**config.mk**
```make
export PLATFORM = asap7
export DESIGN_NAME = mem_port_arbiter
export DESIGN_NICKNAME = d
export VERILOG_FILES = /design/src/rtl/mem_port_arbiter.sv
export SDC_FILE = /design/constraint.sdc
export NUM_CORES = 1
export LEC_CHECK = 0
export ABC_AREA = 1
export CAP_MARGIN = 15
export CORE_ASPECT_RATIO = 1.75
export CORE_MARGIN = 2.5
export CORE_UTILIZATION = 50
export CORNER = TC
export CTS_CLUSTER_SIZE = 14
export DETAILED_ROUTE_END_ITERATION = 8
export DONT_BUFFER_PORTS = 1
export PLACE_DENSITY_LB_ADDON = 0.15
export SKIP_CTS_REPAIR_TIMING = 1
export SYNTH_ARGS = -nofsm -noshare
export SYNTH_HDL_FRONTEND = slang
export SYNTH_SLANG_ARGS = --single-unit
```
**constraint.sdc**
```tcl
# times in ps, capacitances in fF
create_clock -name clk -period 460 [get_ports clk]
set_input_delay 69 -clock clk [delete_from_list [all_inputs] [get_ports clk]]
set_output_delay 69 -clock clk [all_outputs]
set_load 0.5 [all_outputs]
```
**src/rtl/mem_port_arbiter.sv**
```systemverilog
// Round-robin read/write arbiter sharing one memory port, in-order read ID FIFO.
// Define ARB_STAT_EN to build per-requester handshake counters.
module mem_port_arbiter #(
  parameter int REQUESTERS      = 3,
  parameter int ADDR_WIDTH      = 16,
  parameter int DATA_WIDTH      = 16,
  parameter int MAX_OUTSTANDING = 4
) (
  input  logic                             clk,
  input  logic                             reset_p,
  input  logic [REQUESTERS*ADDR_WIDTH-1:0] s_r_addr,
  input  logic [REQUESTERS-1:0]            s_r_avalid,
  output logic [REQUESTERS-1:0]            s_r_aready,
  output logic [REQUESTERS-1:0]            s_r_dvalid,
  output logic [DATA_WIDTH-1:0]            s_r_data,
  input  logic [REQUESTERS*ADDR_WIDTH-1:0] s_w_addr,
  input  logic [REQUESTERS*DATA_WIDTH-1:0] s_w_data,
  input  logic [REQUESTERS-1:0]            s_w_valid,
  output logic [REQUESTERS-1:0]            s_w_ready,
  output logic [ADDR_WIDTH-1:0]            m_r_addr,
  output logic                             m_r_avalid,
  input  logic                             m_r_aready,
  input  logic                             m_r_dvalid,
  input  logic [DATA_WIDTH-1:0]            m_r_data,
  output logic [ADDR_WIDTH-1:0]            m_w_addr,
  output logic [DATA_WIDTH-1:0]            m_w_data,
  output logic                             m_w_valid,
  input  logic                             m_w_ready,
  output logic                             rsp_err,
  output logic [REQUESTERS*32-1:0]         stat_rd_cnt,
  output logic [REQUESTERS*32-1:0]         stat_wr_cnt
);

  localparam int PW = (REQUESTERS > 1) ? $clog2(REQUESTERS) : 1;
  localparam int FW = (MAX_OUTSTANDING > 1) ? $clog2(MAX_OUTSTANDING) : 1;
  localparam int CW = $clog2(MAX_OUTSTANDING + 1);

  function automatic logic [PW-1:0] rr_pick(
    input logic [REQUESTERS-1:0] v,
    input logic [PW-1:0]         p
  );
    logic [PW-1:0] g;
    logic          f;
    int            j;
    g = p;
    f = 1'b0;
    for (int k = 0; k < REQUESTERS; k++) begin
      j = int'(p) + k;
      if (j >= REQUESTERS) j = j - REQUESTERS;
      if (!f && v[j]) begin
        f = 1'b1;
        g = PW'(j);
      end
    end
    return g;
  endfunction

  function automatic logic [PW-1:0] ptr_inc(input logic [PW-1:0] p);
    return (int'(p) == REQUESTERS - 1) ? '0 : p + 1'b1;
  endfunction

  function automatic logic [FW-1:0] fptr_inc(input logic [FW-1:0] p);
    return (int'(p) == MAX_OUTSTANDING - 1) ? '0 : p + 1'b1;
  endfunction

  logic [PW-1:0] rd_ptr_q, rd_ptr_d, rd_lidx_q, rd_lidx_d, rd_gnt;
  logic          rd_lock_q, rd_lock_d, rd_hs;
  logic [PW-1:0] wr_ptr_q, wr_ptr_d, wr_lidx_q, wr_lidx_d, wr_gnt;
  logic          wr_lock_q, wr_lock_d, wr_hs;
  logic [PW-1:0] fifo_q [MAX_OUTSTANDING];
  logic [FW-1:0] wp_q, wp_d, rp_q, rp_d;
  logic [CW-1:0] cnt_q, cnt_d;
  logic          not_full, pop, err_q, err_d;

  assign not_full = cnt_q < CW'(MAX_OUTSTANDING);
  assign rd_gnt   = rd_lock_q ? rd_lidx_q : rr_pick(s_r_avalid, rd_ptr_q);
  assign wr_gnt   = wr_lock_q ? wr_lidx_q : rr_pick(s_w_valid, wr_ptr_q);

  assign m_r_avalid = !reset_p && (|s_r_avalid) && not_full;
  assign m_r_addr   = s_r_addr[int'(rd_gnt)*ADDR_WIDTH +: ADDR_WIDTH];
  assign rd_hs      = m_r_avalid && m_r_aready;

  assign m_w_valid = !reset_p && (|s_w_valid);
  assign m_w_addr  = s_w_addr[int'(wr_gnt)*ADDR_WIDTH +: ADDR_WIDTH];
  assign m_w_data  = s_w_data[int'(wr_gnt)*DATA_WIDTH +: DATA_WIDTH];
  assign wr_hs     = m_w_valid && m_w_ready;

  assign pop      = !reset_p && m_r_dvalid && (cnt_q != '0);
  assign s_r_data = m_r_data;
  assign rsp_err  = err_q;

  always_comb begin
    s_r_aready = '0;
    s_w_ready  = '0;
    s_r_dvalid = '0;
    if (!reset_p && m_r_aready && not_full) s_r_aready[rd_gnt] = 1'b1;
    if (!reset_p && m_w_ready) s_w_ready[wr_gnt] = 1'b1;
    if (pop) s_r_dvalid[fifo_q[rp_q]] = 1'b1;
  end

  // A stalled grant is locked so address and owner stay stable.
  always_comb begin
    rd_ptr_d  = rd_ptr_q;
    rd_lock_d = rd_lock_q;
    rd_lidx_d = rd_lidx_q;
    if (rd_hs) begin
      rd_ptr_d  = ptr_inc(rd_gnt);
      rd_lock_d = 1'b0;
    end else if (m_r_avalid) begin
      rd_lock_d = 1'b1;
      rd_lidx_d = rd_gnt;
    end
  end

  always_comb begin
    wr_ptr_d  = wr_ptr_q;
    wr_lock_d = wr_lock_q;
    wr_lidx_d = wr_lidx_q;
    if (wr_hs) begin
      wr_ptr_d  = ptr_inc(wr_gnt);
      wr_lock_d = 1'b0;
    end else if (m_w_valid) begin
      wr_lock_d = 1'b1;
      wr_lidx_d = wr_gnt;
    end
  end

  always_comb begin
    wp_d  = rd_hs ? fptr_inc(wp_q) : wp_q;
    rp_d  = pop ? fptr_inc(rp_q) : rp_q;
    cnt_d = cnt_q;
    unique case ({rd_hs, pop})
      2'b10:   cnt_d = cnt_q + 1'b1;
      2'b01:   cnt_d = cnt_q - 1'b1;
      default: cnt_d = cnt_q;
    endcase
    err_d = err_q | (m_r_dvalid && (cnt_q == '0));
  end

  always_ff @(posedge clk) begin
    if (reset_p) begin
      rd_ptr_q  <= '0;
      rd_lock_q <= 1'b0;
      rd_lidx_q <= '0;
      wr_ptr_q  <= '0;
      wr_lock_q <= 1'b0;
      wr_lidx_q <= '0;
      wp_q      <= '0;
      rp_q      <= '0;
      cnt_q     <= '0;
      err_q     <= 1'b0;
    end else begin
      rd_ptr_q  <= rd_ptr_d;
      rd_lock_q <= rd_lock_d;
      rd_lidx_q <= rd_lidx_d;
      wr_ptr_q  <= wr_ptr_d;
      wr_lock_q <= wr_lock_d;
      wr_lidx_q <= wr_lidx_d;
      wp_q      <= wp_d;
      rp_q      <= rp_d;
      cnt_q     <= cnt_d;
      err_q     <= err_d;
    end
  end

  always_ff @(posedge clk) begin
    if (rd_hs) fifo_q[wp_q] <= rd_gnt;
  end

`ifdef ARB_STAT_EN
  for (genvar i = 0; i < REQUESTERS; i++) begin : g_stat
    logic [31:0] rd_q, wr_q;
    always_ff @(posedge clk) begin
      if (reset_p) begin
        rd_q <= '0;
        wr_q <= '0;
      end else begin
        if (rd_hs && int'(rd_gnt) == i) rd_q <= rd_q + 1'b1;
        if (wr_hs && int'(wr_gnt) == i) wr_q <= wr_q + 1'b1;
      end
    end
    assign stat_rd_cnt[i*32 +: 32] = rd_q;
    assign stat_wr_cnt[i*32 +: 32] = wr_q;
  end
`else
  assign stat_rd_cnt = '0;
  assign stat_wr_cnt = '0;
`endif

endmodule
```
==> reports/qor_table.md, run 1 <==
| Parameter | Value | Unit |
|---|---|---|
| Run status | complete, but fails checks | - |
| Violations in the final reports | setup timing | - |
| FF-to-FF Start | wr_ptr_q[1] | - |
| HPWL reported at the end of detailed placement | 2265 | um |
| Synth Area per Inst | 0.09320 | um2 |
| Share of the synthesized area in the top cell type | 20.42 | % |
| Min-delay src | reset_p | - |
| First-pass GRT wire length | 3495 | um |
| Startpoint Class | flop | - |
| H-tree depth reported by CTS | 1 | - |
| Pre-antenna DRT Iters | 4 | - |
| Boundary Pins | 439 | - |
| Power density cells | 8981 | nW/um2 |
| Worst-case hold path end point | wr_lidx_q[1] | - |
| Antenna diode instance count | 0 | - |
| Final Core Density | 52.17 | % |
| Root buffer cell | BUFx4 | - |
| Post-synthesis async set-or-reset flop share | 0 | % |
| Detailed router's first-iteration violation count | 62 | - |
| Worst hold path type | input port to flop | - |
| CP arrival | 392 | ps |
| Final std cell area, no fill | 81.66 | um2 |
| Number of different library cells in the post-synthesis netlist | 29 | - |
| Average routed wire per standard cell | 2.576 | um |
| Slew Limit Fails | 0 | - |
| Pleak | 0.05694 | uW |
| Worst vdd rail ir drop | 3.325 | mV |
| Port buffer count | 0 | - |
| Slew HR | 57.69 | % |
| Clock Pin Slew Worst Setup and Hold Paths | 29 | ps |
| Category of the most critical setup path | flop to output port | - |
| Top cells by instance count after synthesis | BUFx2 (225), INVx1 (137), NAND2x1 (101) | - |
| Die outline width | 14.58 | um |
| Placed Cells | 949 | - |
| Post-route fraction of the period consumed by the critical path | 100.3 | % |
| Skew final | 2.673 | ps |
| Fraction of final layout cells sized beyond drive strength 1 | 14.42 | % |
| DRC violations left | 0 | - |
| End of the worst register-to-register path | wr_ptr_q[1] | - |
| Number of cells traversed by the worst hold path | 2 | - |
| Vias/cell | 5.969 | - |
| Mapped Area | 80.34 | um2 |
| Min Tclk post-route | 461.2 | ps |
| Clock Sink Count | 28 | - |
| Cells taking the most area after synthesis | BUFx2 (20%), NAND2x1 (11%), DFFHQNx1 (10%), OAI21x1 (9.4%), AOI21x1 (9.1%) | - |
| Register area share after synthesis | 10.16 | % |
| Maximum number of pins on one net before global-route repair | 51 | - |
| Largest fanout on the critical path | 7 | - |
| Transition at the pin with the smallest max-transition slack | 135.4 | ps |
| Setup violators final | 5 | - |
| Top-count cell post-synth | BUFx2 | - |
| Global-route total usage across every layer | 8.772 | % |
| Max clock buf depth | 2 | - |
| Source-to-sink clock delay at the later pin of the worst-skew pair | 55 | ps |
| Vias | 5903 | - |
| Worst reg2reg setup slack | 120 | ps |
| Initial Utilization | 51.32 | % |
| Path depth of the worst reg2reg path | 12 | - |
| Critical path launch point | wr_ptr_q[1] | - |
| Area of placed instances | 75.70 | um2 |
| Critical Path End Type | output port | - |
| Die height | 21.77 | um |
| Filler Cells Inserted | 923 | - |
| Area of the placeable core | 156.5 | um2 |
| Post-route insts no fill | 989 | - |
| Total congestion overflow after global routing | 0 | - |
| Vias in the first global route | 5740 | - |
| CTS tree | built | - |
| Number of nets still failing antenna checks after routing | 0 | - |
| Post-Synthesis Cells | 862 | - |
| Synth Flop Type | DFFHQNx1 | - |
| Required time at the worst-slack endpoint | 391 | ps |
| Number of endpoints with negative hold slack in the final report | 0 | - |
| Maximum frequency from static timing analysis | 2168 | MHz |
| Cell accounting for the most synthesized area | BUFx2 | - |
| Final net count | 1039 | - |
| Setup TNS Final | -3.502 | ps |
| Worst path setup slack after routing | -1.219 | ps |
| Clock buffer count from CTS | 3 | - |
| Count of max-cap constraint violations | 0 | - |
| Last weighted congestion value of the routability-driven placer | 0.5837 | - |
| Number of synthesis warnings | 1 | - |
| Synth-to-Final Area Change | 1.651 | % |
| Die ar. | 317.4 | um2 |
| Count of state elements after synthesis | 28 | - |
| RSZ-0062 raised after global routing | yes | - |
| Row count | 61 | - |
| Sum of routed wire length over all layers | 2548 | um |
## flip-flops by register name (all words and copies together), names as in the netlist, named ones only
register   cells
wr_lock_q      1
rd_lidx_q      2
rd_lock_q      1
rp_q           2
wr_ptr_q       2
rsp_err        1
rd_ptr_q       2
wp_q           2
cnt_q          3
wr_lidx_q      2
fifo_q         8
## placed cells by master, fill, tap and decap left out, types with 5 or more instances in the layout
master,n
TIELOx1,192
INVx1,136
NAND2x1,97
NOR2x1,75
OAI21x1,65
AOI21x1,63
NAND3x1,40
BUFx3,32
DFFHQNx1,26
AND2x2,25
AO21x1,19
AND3x1,14
BUFx6f,9
NAND2x2,8
OA21x2,8
NOR2x2,6
OR3x1,5
## worst max-delay path, stage by stage, from the launching register on
cell	delay (ps)
DFFHQNx2	80
INVx4	23
NAND2x2	17
AOI21x1	20
NOR2x2	25
NAND2x1	18
NOR2x1	18
AOI21x1	19
OAI21x1	13
BUFx6f	24
BUFx12	29
NOR2x1	14
OAI21x1	13
NAND2x1	15
## layer usage
layer  vias to the layer above  global-route usage (%)  routed length (um)
M6                           0                  0.4624                  14
M3                         563                   16.79                1123
M2                        2819                   12.35                 629
M5                          20                   6.099                 331
M7                           -                       0                   0
M1                        2253                       -                   -
M4                         248                   8.133                 449
## power breakdown
| part | total (uW) | switching (uW) | internal [uW] |
|---|---|---|---|
| Sequential | 119 | 17.4 | 102 |
| Clock | 34.7 | 21.9 | 12.9 |
| Combinational | 579 | 356 | 223 |
## kinds of logic after synthesis
kind of cell    share of synthesized area (%)
simple gates                            35.92
buf+inv                                 31.16
other cells                           0.05445
compound gates                          22.50
flops                                   10.16
xor+xnor                               0.1996
## worst max-delay path by stage
stage,endpoint,slack [ps],cells past startpoint
floorplan,m_w_addr[0],75,14
global placement,s_w_ready[1],44,11
detailed placement,s_w_ready[1],39,11
CTS,s_w_ready[1],-27,11
global route,m_w_addr[7],-15,13
finish,m_w_addr[7],-1,13
## through the flow
step	setup WS, ps	hold WS (ps)	power (uW)
2_1_floorplan	75.27	61.78	624.0
3_3_place_gp	44.25	63.71	636.1
3_5_place_dp	38.63	64.74	641.1
4_1_cts	-27.20	1.531	674.5
5_1_grt	-15.42	15.24	771.9
6_report	-1.219	18.10	733.4
## cell type report
type	count	area, um2	area share [%]
flip-flops and latches	28	8.194	10.03
tie cells	192	8.398	10.28
repair buffers	53	6.576	8.052
repair inverters	1	0.05832	0.07142
multi-input cells	446	47.97	58.74
well taps	122	3.558	4.356
clock buffers	3	0.3062	0.3749
inverters	143	6.532	7.999
clock inverters	1	0.07290	0.08927
(Power assumes the default switching activity.)
==> run 2, diff against run 1 <==
--- a/config.mk
+++ b/config.mk
@@ -6,14 +6,14 @@
 export NUM_CORES = 1
 export LEC_CHECK = 0
 export ABC_AREA = 1
+export BUFFER_PORTS_ARGS = -buffer_cell BUFx2_ASAP7_75t_R
 export CAP_MARGIN = 15
 export CORE_ASPECT_RATIO = 1.75
 export CORE_MARGIN = 2.5
-export CORE_UTILIZATION = 50
+export CORE_UTILIZATION = 45
 export CORNER = TC
 export CTS_CLUSTER_SIZE = 14
 export DETAILED_ROUTE_END_ITERATION = 8
-export DONT_BUFFER_PORTS = 1
 export PLACE_DENSITY_LB_ADDON = 0.15
 export SKIP_CTS_REPAIR_TIMING = 1
 export SYNTH_ARGS = -nofsm -noshare
==> run 2 against run 1 <==
The flow still finishes with violations (setup timing). Via count is 12% higher. Maximum frequency down 6.1%. Clock-buffer cell count stayed put. Worst hold slack gained 15 ps. Sequential power barely moved. Combinational power rose by 28%. Register-to-register slack got worse by 9 ps. Die area rose by 7.9%. Global-route usage is 0.073 points lower. First-iteration DRC count grew 19%. Sequential share of layout area decreased by 2.0 points. Critical endpoint unchanged.
==> reports/qor_table.md, run 2 (synthesis gave the netlist of run 1 again) <==
| Parameter | Value | Unit | Change |
|---|---|---|---|
| Run status | complete, but fails checks | - |  |
| Violations in the final reports | setup timing | - |  |
| Global-route total usage across every layer | 8.699 | % | -0.073 points |
| Area of placed instances | 92.29 | um2 | +22% |
| Number of flip-flops under the largest register name | 8 | - | unchanged |
| Skew final | 2.722 | ps | +0.04900 ps |
| Last weighted congestion value of the routability-driven placer | 0.5524 | - | -5.4% |
| Fraction of power consumed by sequential logic | 13.3 | % | -3.0 points |
| Vias in the first global route | 6173 | - | +7.5% |
| DRC violations left | 0 | - | unchanged |
| Pre-antenna DRT Iters | 4 | - | unchanged |
| Startpoint Class | flop | - |  |
| Die outline width | 15.10 | um | +3.6% |
| Post-route fraction of the period consumed by the critical path | 106.8 | % | +6.6 points |
| Slew HR | 52.66 | % | -5.0 points |
| Row count | 64 | - | +4.9% |
| Post-route total power | 895.2 | uW | +22% |
| Number of nets still failing antenna checks after routing | 0 | - | unchanged |
| Maximum frequency from static timing analysis | 2035 | MHz | -6.1% |
| Pleak | 0.07891 | uW | +39% |
| Max clock buf depth | 2 | - | unchanged |
| RSZ-0062 raised after global routing | yes | - |  |
| Combinational share of power | 82.7 | % | +3.7 points |
| Filler Cells Inserted | 1015 | - | +10% |
| Critical path launch point | wr_ptr_q[1] | - |  |
| Category of the most critical setup path | flop to output port | - |  |
| First-pass GRT wire length | 3750 | um | +7.3% |
| Largest fanout on the critical path | 17 | - | +10 |
| Clock Pin Slew Worst Setup and Hold Paths | 30 | ps | about the same |
| Setup violators final | 53 | - | +48 |
| Average routed wire per standard cell | 2.284 | um | -11% |
| Maximum number of pins on one net before global-route repair | 53 | - | +3.9% |
| Area of the placeable core | 173.6 | um2 | +11% |
| Register with the most flip-flops | fifo_q | - |  |
| CP arrival | 422 | ps | +30 ps |
| Most frequent cells in the layout | TIELOx1 (192), BUFx2 (192), INVx1 (134), NAND2x1 (96), OAI21x1 (65) | - |  |
| Fraction of final layout cells sized beyond drive strength 1 | 33.67 | % | +19 points |
| Slew Limit Fails | 0 | - | unchanged |
| Detailed router's first-iteration violation count | 74 | - | +19% |
| Vias | 6620 | - | +12% |
| Setup TNS Final | -901.4 | ps | -897.9 ps |
| Sum of routed wire length over all layers | 2761 | um | +8.4% |
| Vias/cell | 5.476 | - | -8.3% |
| Area taken by flip-flops and latches | 8.179 | um2 | -0.18% |
| Min Tclk post-route | 491.4 | ps | +30.13 ps |
| Die height | 22.68 | um | +4.2% |
| Boundary Pins | 439 | - | unchanged |
| Port buffer count | 214 | - | +214 |
| Required time at the worst-slack endpoint | 391 | ps | about the same |
| Total congestion overflow after global routing | 0 | - | unchanged |
| Antenna diode instance count | 0 | - | unchanged |
| Power density cells | 8741 | nW/um2 | -2.7% |
| Switching power summed over all nets | 443.3 | uW | +12% |
| Fraction of power spent switching nets | 49.53 | % | -4.4 points |
| Clock buffer count from CTS | 3 | - | unchanged |
| HPWL reported at the end of detailed placement | 2390 | um | +5.5% |
| Worst vdd rail ir drop | 3.958 | mV | +19% |
| Worst path setup slack after routing | -31.35 | ps | -30.13 ps |
| CTS tree | built | - |  |
| Critical Path End Type | output port | - |  |
| Final std cell area, no fill | 102.4 | um2 | +25% |
| Count of max-cap constraint violations | 0 | - | unchanged |
| Worst hold path type | input port to flop | - |  |
| Clock Sink Count | 28 | - | unchanged |
| Die ar. | 342.4 | um2 | +7.9% |
| Number of endpoints with negative hold slack in the final report | 0 | - | unchanged |
| Transition at the pin with the smallest max-transition slack | 151.5 | ps | +16.10 ps |
| Final net count | 1253 | - | +21% |
| Synth-to-Final Area Change | 27.48 | % |  |
| Leading registers by flop count | fifo_q x8, cnt_q x3 | - |  |
| Min-delay src | reset_p | - |  |
| Part of the total power dissipated in the clock network | 4.0 | % | -0.7 points |
| Source-to-sink clock delay at the later pin of the worst-skew pair | 56 | ps | about the same |
| Root buffer cell | BUFx4 | - |  |
| Initial Utilization | 46.29 | % | -5.0 points |
| FF-to-FF Start | wr_ptr_q[1] | - |  |
| H-tree depth reported by CTS | 1 | - | unchanged |
| Area of the multi-input gates | 50.59 | um2 | +5.5% |
| Internal power | 451.8 | uW | +34% |
-- run 2: final timing paths --
check	endpoint	slack (ps)	cells after the start
setup / recovery	m_w_addr[7]	-31	13
hold / removal	cnt_q[1]	33	2
setup reg to reg	wr_ptr_q[1]	111	12
hold reg to reg	flop	64	1
-- run 2: worst max-delay path, stage by stage, from the launching register on --
cell      delay [ps]
DFFHQNx1          78
BUFx3             34
NAND3x1           14
NAND2x1           21
NOR2x2            22
BUFx3             26
NAND3x2           19
OAI21x1           15
AOI21x1           15
BUFx6f            23
BUFx24            28
NAND3x1           18
NAND2x1           17
BUFx2             20
-- run 2: cell type report --
cell class	count	area share, %
clock buffers	3	0.2990
clock inverters	1	0.07118
inverters	143	6.421
multi-input cells	446	49.40
flip-flops and latches	28	7.987
well taps	128	3.645
tie cells	192	8.200
repair buffers	268	23.97
-- run 2: power by group through the flow --
stage	sequential [uW]	combinational [uW]	clock, uW
after floorplan	118	506	0
after global placement	123	626	0
after detailed placement	122	626	0
after CTS	119	628	35.8
after global routing	121	784	37.8
final	119	740	35.4
-- run 2: metal layers --
metal / up-vias / track usage (%) / wire length [um]
M5: 18 / 4.498 / 275
M2: 3157 / 14.68 / 768
M6: 0 / 0.4510 / 14
M7: - / 0 / 0
M4: 211 / 7.368 / 486
M3: 562 / 16.20 / 1216
M1: 2672 / - / -
-- run 2: through the flow --
| stage | setup slack, ps | hold slack [ps] | instances | util (%) |
|---|---|---|---|---|
| 6_report | -31.35 | 32.85 | 1209 | 59.01 |
| 5_1_grt | -40.48 | 34.52 | 1209 | 59.01 |
| 4_1_cts | -32.56 | 32.73 | 1175 | 53.39 |
| 3_5_place_dp | 33.41 | 65.52 | 1171 | 53.18 |
| 3_3_place_gp | 34.47 | 65.74 | 1171 | 53.18 |
| 2_1_floorplan | 75.27 | 61.78 | 1053 | - |
==> run 3, diff against run 2 <==
--- a/config.mk
+++ b/config.mk
@@ -12,6 +12,7 @@
 export CORE_MARGIN = 2.5
 export CORE_UTILIZATION = 45
 export CORNER = TC
+export CTS_BUF_LIST = BUFx8_ASAP7_75t_R
 export CTS_CLUSTER_SIZE = 14
 export DETAILED_ROUTE_END_ITERATION = 8
 export PLACE_DENSITY_LB_ADDON = 0.15
==> run 3 against run 2 <==
The flow still finishes with violations (setup timing). Wire length up 0.14%. Clock power up 31%. Design area about the same. Sequential cell count unchanged. Utilization up 0.050 points. Sequential share of layout area about the same. Non-clock buffer count unchanged. Worst setup slack better by 11 ps. Worst hold slack better by 11 ps. Clock-buffer cell count unchanged. Critical path type unchanged. Largest power group unchanged.
==> reports/qor_table.md, run 3 (synthesis gave the netlist of run 1 again) <==
| Parameter | Value | Unit | Change |
|---|---|---|---|
| Worst reg2reg setup slack | 113 | ps | +3 ps |
| Area of the placeable core | 173.6 | um2 | unchanged |
| Most frequent cells in the layout | BUFx2 (196), TIELOx1 (192), INVx1 (136), NAND2x1 (96), OAI21x1 (65) | - |  |
| Pre-antenna DRT Iters | 4 | - | unchanged |
| Vias | 6656 | - | +0.54% |
| Last weighted congestion value of the routability-driven placer | 0.5524 | - | unchanged |
| Row count | 64 | - | unchanged |
| Detailed router's first-iteration violation count | 71 | - | -4.1% |
| Combinational share of power | 81.5 | % | -1.2 points |
| End of the worst register-to-register path | wr_ptr_q[1] | - |  |
| Antenna diode instance count | 0 | - | unchanged |
| Die ar. | 342.4 | um2 | unchanged |
| Placed Cells | 1171 | - | unchanged |
| CTS tree | built | - |  |
| Largest fanout on the critical path | 17 | - | unchanged |
| Clock buffer count from CTS | 3 | - | unchanged |
| Global-route total usage across every layer | 8.713 | % | +0.014 points |
| Fraction of power consumed by sequential logic | 13.3 | % | about the same |
| Vias in the first global route | 6171 | - | -0.032% |
| Number of cells traversed by the worst hold path | 2 | - | unchanged |
| Slew HR | 53.22 | % | +0.57 points |
| Vias/cell | 5.505 | - | +0.54% |
| Violations in the final reports | setup timing | - |  |
| Final net count | 1253 | - | unchanged |
| Die outline width | 15.10 | um | unchanged |
| Boundary Pins | 439 | - | unchanged |
| Clock Pin Slew Worst Setup and Hold Paths | 19 | ps | -11 ps |
| Internal power | 456.8 | uW | +1.1% |
| Number of nets still failing antenna checks after routing | 0 | - | unchanged |
| Post-Place Setup Slack | 33.41 | ps | unchanged |
| Min Hold Slack | 43.88 | ps | +11.03 ps |
| Filler Cells Inserted | 1009 | - | -0.59% |
| Startpoint Class | flop | - |  |
| Transition at the pin with the smallest max-transition slack | 149.7 | ps | -1.809 ps |
| Fraction of final layout cells sized beyond drive strength 1 | 33.67 | % | unchanged |
| RSZ-0062 raised after global routing | yes | - |  |
| Path depth of the worst reg2reg path | 12 | - | unchanged |
| Skew final | 2.217 | ps | -0.5051 ps |
| Leading registers by flop count | fifo_q x8, cnt_q x3 | - |  |
| Port buffer count | 214 | - | unchanged |
| Average routed wire per standard cell | 2.287 | um | +0.14% |
| Sum of routed wire length over all layers | 2765 | um | +0.14% |
| Post-route total power | 900.0 | uW | +0.54% |
| Synth-to-Final Area Change | 27.59 | % | about the same |
| Worst vdd rail ir drop | 3.960 | mV | about the same |
| Count of max-cap constraint violations | 0 | - | unchanged |
| Switching power summed over all nets | 443.1 | uW | about the same |
| Setup TNS Final | -341.2 | ps | +560.2 ps |
| Maximum number of pins on one net before global-route repair | 53 | - | unchanged |
| Worst-case hold path end point | cnt_q[1] | - |  |
| Category of the most critical setup path | flop to output port | - |  |
| Most common cell after layout, fill and taps aside | BUFx2 | - |  |
| H-tree depth reported by CTS | 1 | - | unchanged |
| Pleak | 0.07888 | uW | about the same |
| Post-route insts no fill | 1209 | - | unchanged |
| Number of endpoints with negative hold slack in the final report | 0 | - | unchanged |
| Run status | complete, but fails checks | - |  |
| Setup violators final | 34 | - | -36% |
| Root buffer cell | BUFx8 | - |  |
| Source-to-sink clock delay at the later pin of the worst-skew pair | 47 | ps | -9 ps |
| Clock Sink Count | 28 | - | unchanged |
| Part of the total power dissipated in the clock network | 5.2 | % | +1.2 points |
| Die height | 22.68 | um | unchanged |
| Initial Utilization | 46.29 | % | unchanged |
| Worst hold path type | input port to flop | - |  |
| Number of flip-flops under the largest register name | 8 | - | unchanged |
| Max clock buf depth | 2 | - | unchanged |
| HPWL reported at the end of detailed placement | 2390 | um | unchanged |
| Power density cells | 8781 | nW/um2 | +0.45% |
| Register with the most flip-flops | fifo_q | - |  |
| Fraction of power spent switching nets | 49.23 | % | -0.29 points |
| Post-route fraction of the period consumed by the critical path | 104.4 | % | -2.4 points |
| DRC violations left | 0 | - | unchanged |
| Required time at the worst-slack endpoint | 391 | ps | about the same |
| Min Tclk post-route | 480.4 | ps | -10.93 ps |
| First-pass GRT wire length | 3752 | um | about the same |
| FF-to-FF Start | wr_ptr_q[1] | - |  |
| Total congestion overflow after global routing | 0 | - | unchanged |
| CP arrival | 411 | ps | -11 ps |
| Critical Path End Type | output port | - |  |
| Min-delay src | reset_p | - |  |
| Worst path setup slack after routing | -20.42 | ps | +10.93 ps |
| Slew Limit Fails | 0 | - | unchanged |
| Maximum frequency from static timing analysis | 2082 | MHz | +2.3% |
run 3: area by class of cell:
type | instances | area [um2] | share of cell area [%]
Multi-Input combinational cell | 446 | 50.55 | 49.32
Timing Repair Buffer | 268 | 24.49 | 23.90
Tie cell | 192 | 8.398 | 8.193
Sequential cell | 28 | 8.179 | 7.980
Inverter | 143 | 6.546 | 6.387
Tap cell | 128 | 3.732 | 3.642
Clock buffer | 3 | 0.5249 | 0.5121
Clock inverter | 1 | 0.07290 | 0.07112
run 3: worst max-delay path, stage by stage, from the launching register on:
cell and delay, ps:
DFFHQNx1 75, BUFx3 34, NAND3x1 14, NAND2x1 21
NOR2x2 22, BUFx3 26, NAND3x2 19, OAI21x1 15
AOI21x1 15, BUFx6f 23, BUFx24 27, NAND3x1 19
NAND2x1 17, BUFx2 20
run 3: metrics by stage:
| step | cell area, um2 | util, % |
|---|---|---|
| after global routing | 102.5 | 59.06 |
| final | 102.5 | 59.06 |
| after global placement | 92.29 | 53.18 |
| after CTS | 92.89 | 53.52 |
| after floorplan | 88.69 | - |
| after detailed placement | 92.29 | 53.18 |
run 3: worst max-delay path by stage:
| stage | from | end | slack, ps | cells after the start |
|---|---|---|---|---|
| 4_1_cts | wr_ptr_q[0] | s_w_ready[1] | -21 | 12 |
| 6_report | wr_ptr_q[1] | m_w_addr[7] | -20 | 13 |
| 2_1_floorplan | wr_ptr_q[1] | m_w_addr[0] | 75 | 14 |
| 3_5_place_dp | wr_ptr_q[0] | s_w_ready[1] | 33 | 12 |
| 5_1_grt | wr_ptr_q[1] | m_w_addr[7] | -28 | 13 |
| 3_3_place_gp | wr_ptr_q[0] | s_w_ready[1] | 34 | 12 |
run 3: per-layer routing:
layer | share of wire (%) | GRT usage [%] | wire length [um] | vias to the layer above
M1 | - | - | - | 2672
M2 | 28 | 14.67 | 775 | 3183
M3 | 44 | 16.22 | 1210 | 572
M4 | 18 | 7.402 | 487 | 211
M5 | 10 | 4.533 | 278 | 18
M6 | 0.51 | 0.4510 | 14 | 0
M7 | 0 | 0 | 0 | -
run 3: power groups by stage:
stage | logic [uW] | registers [uW] | clock network (uW)
after floorplan | 506 | 118 | 0
after global placement | 626 | 123 | 0
after detailed placement | 626 | 122 | 0
after CTS | 628 | 120 | 47.2
after global routing | 777 | 121 | 49.1
final | 734 | 120 | 46.5
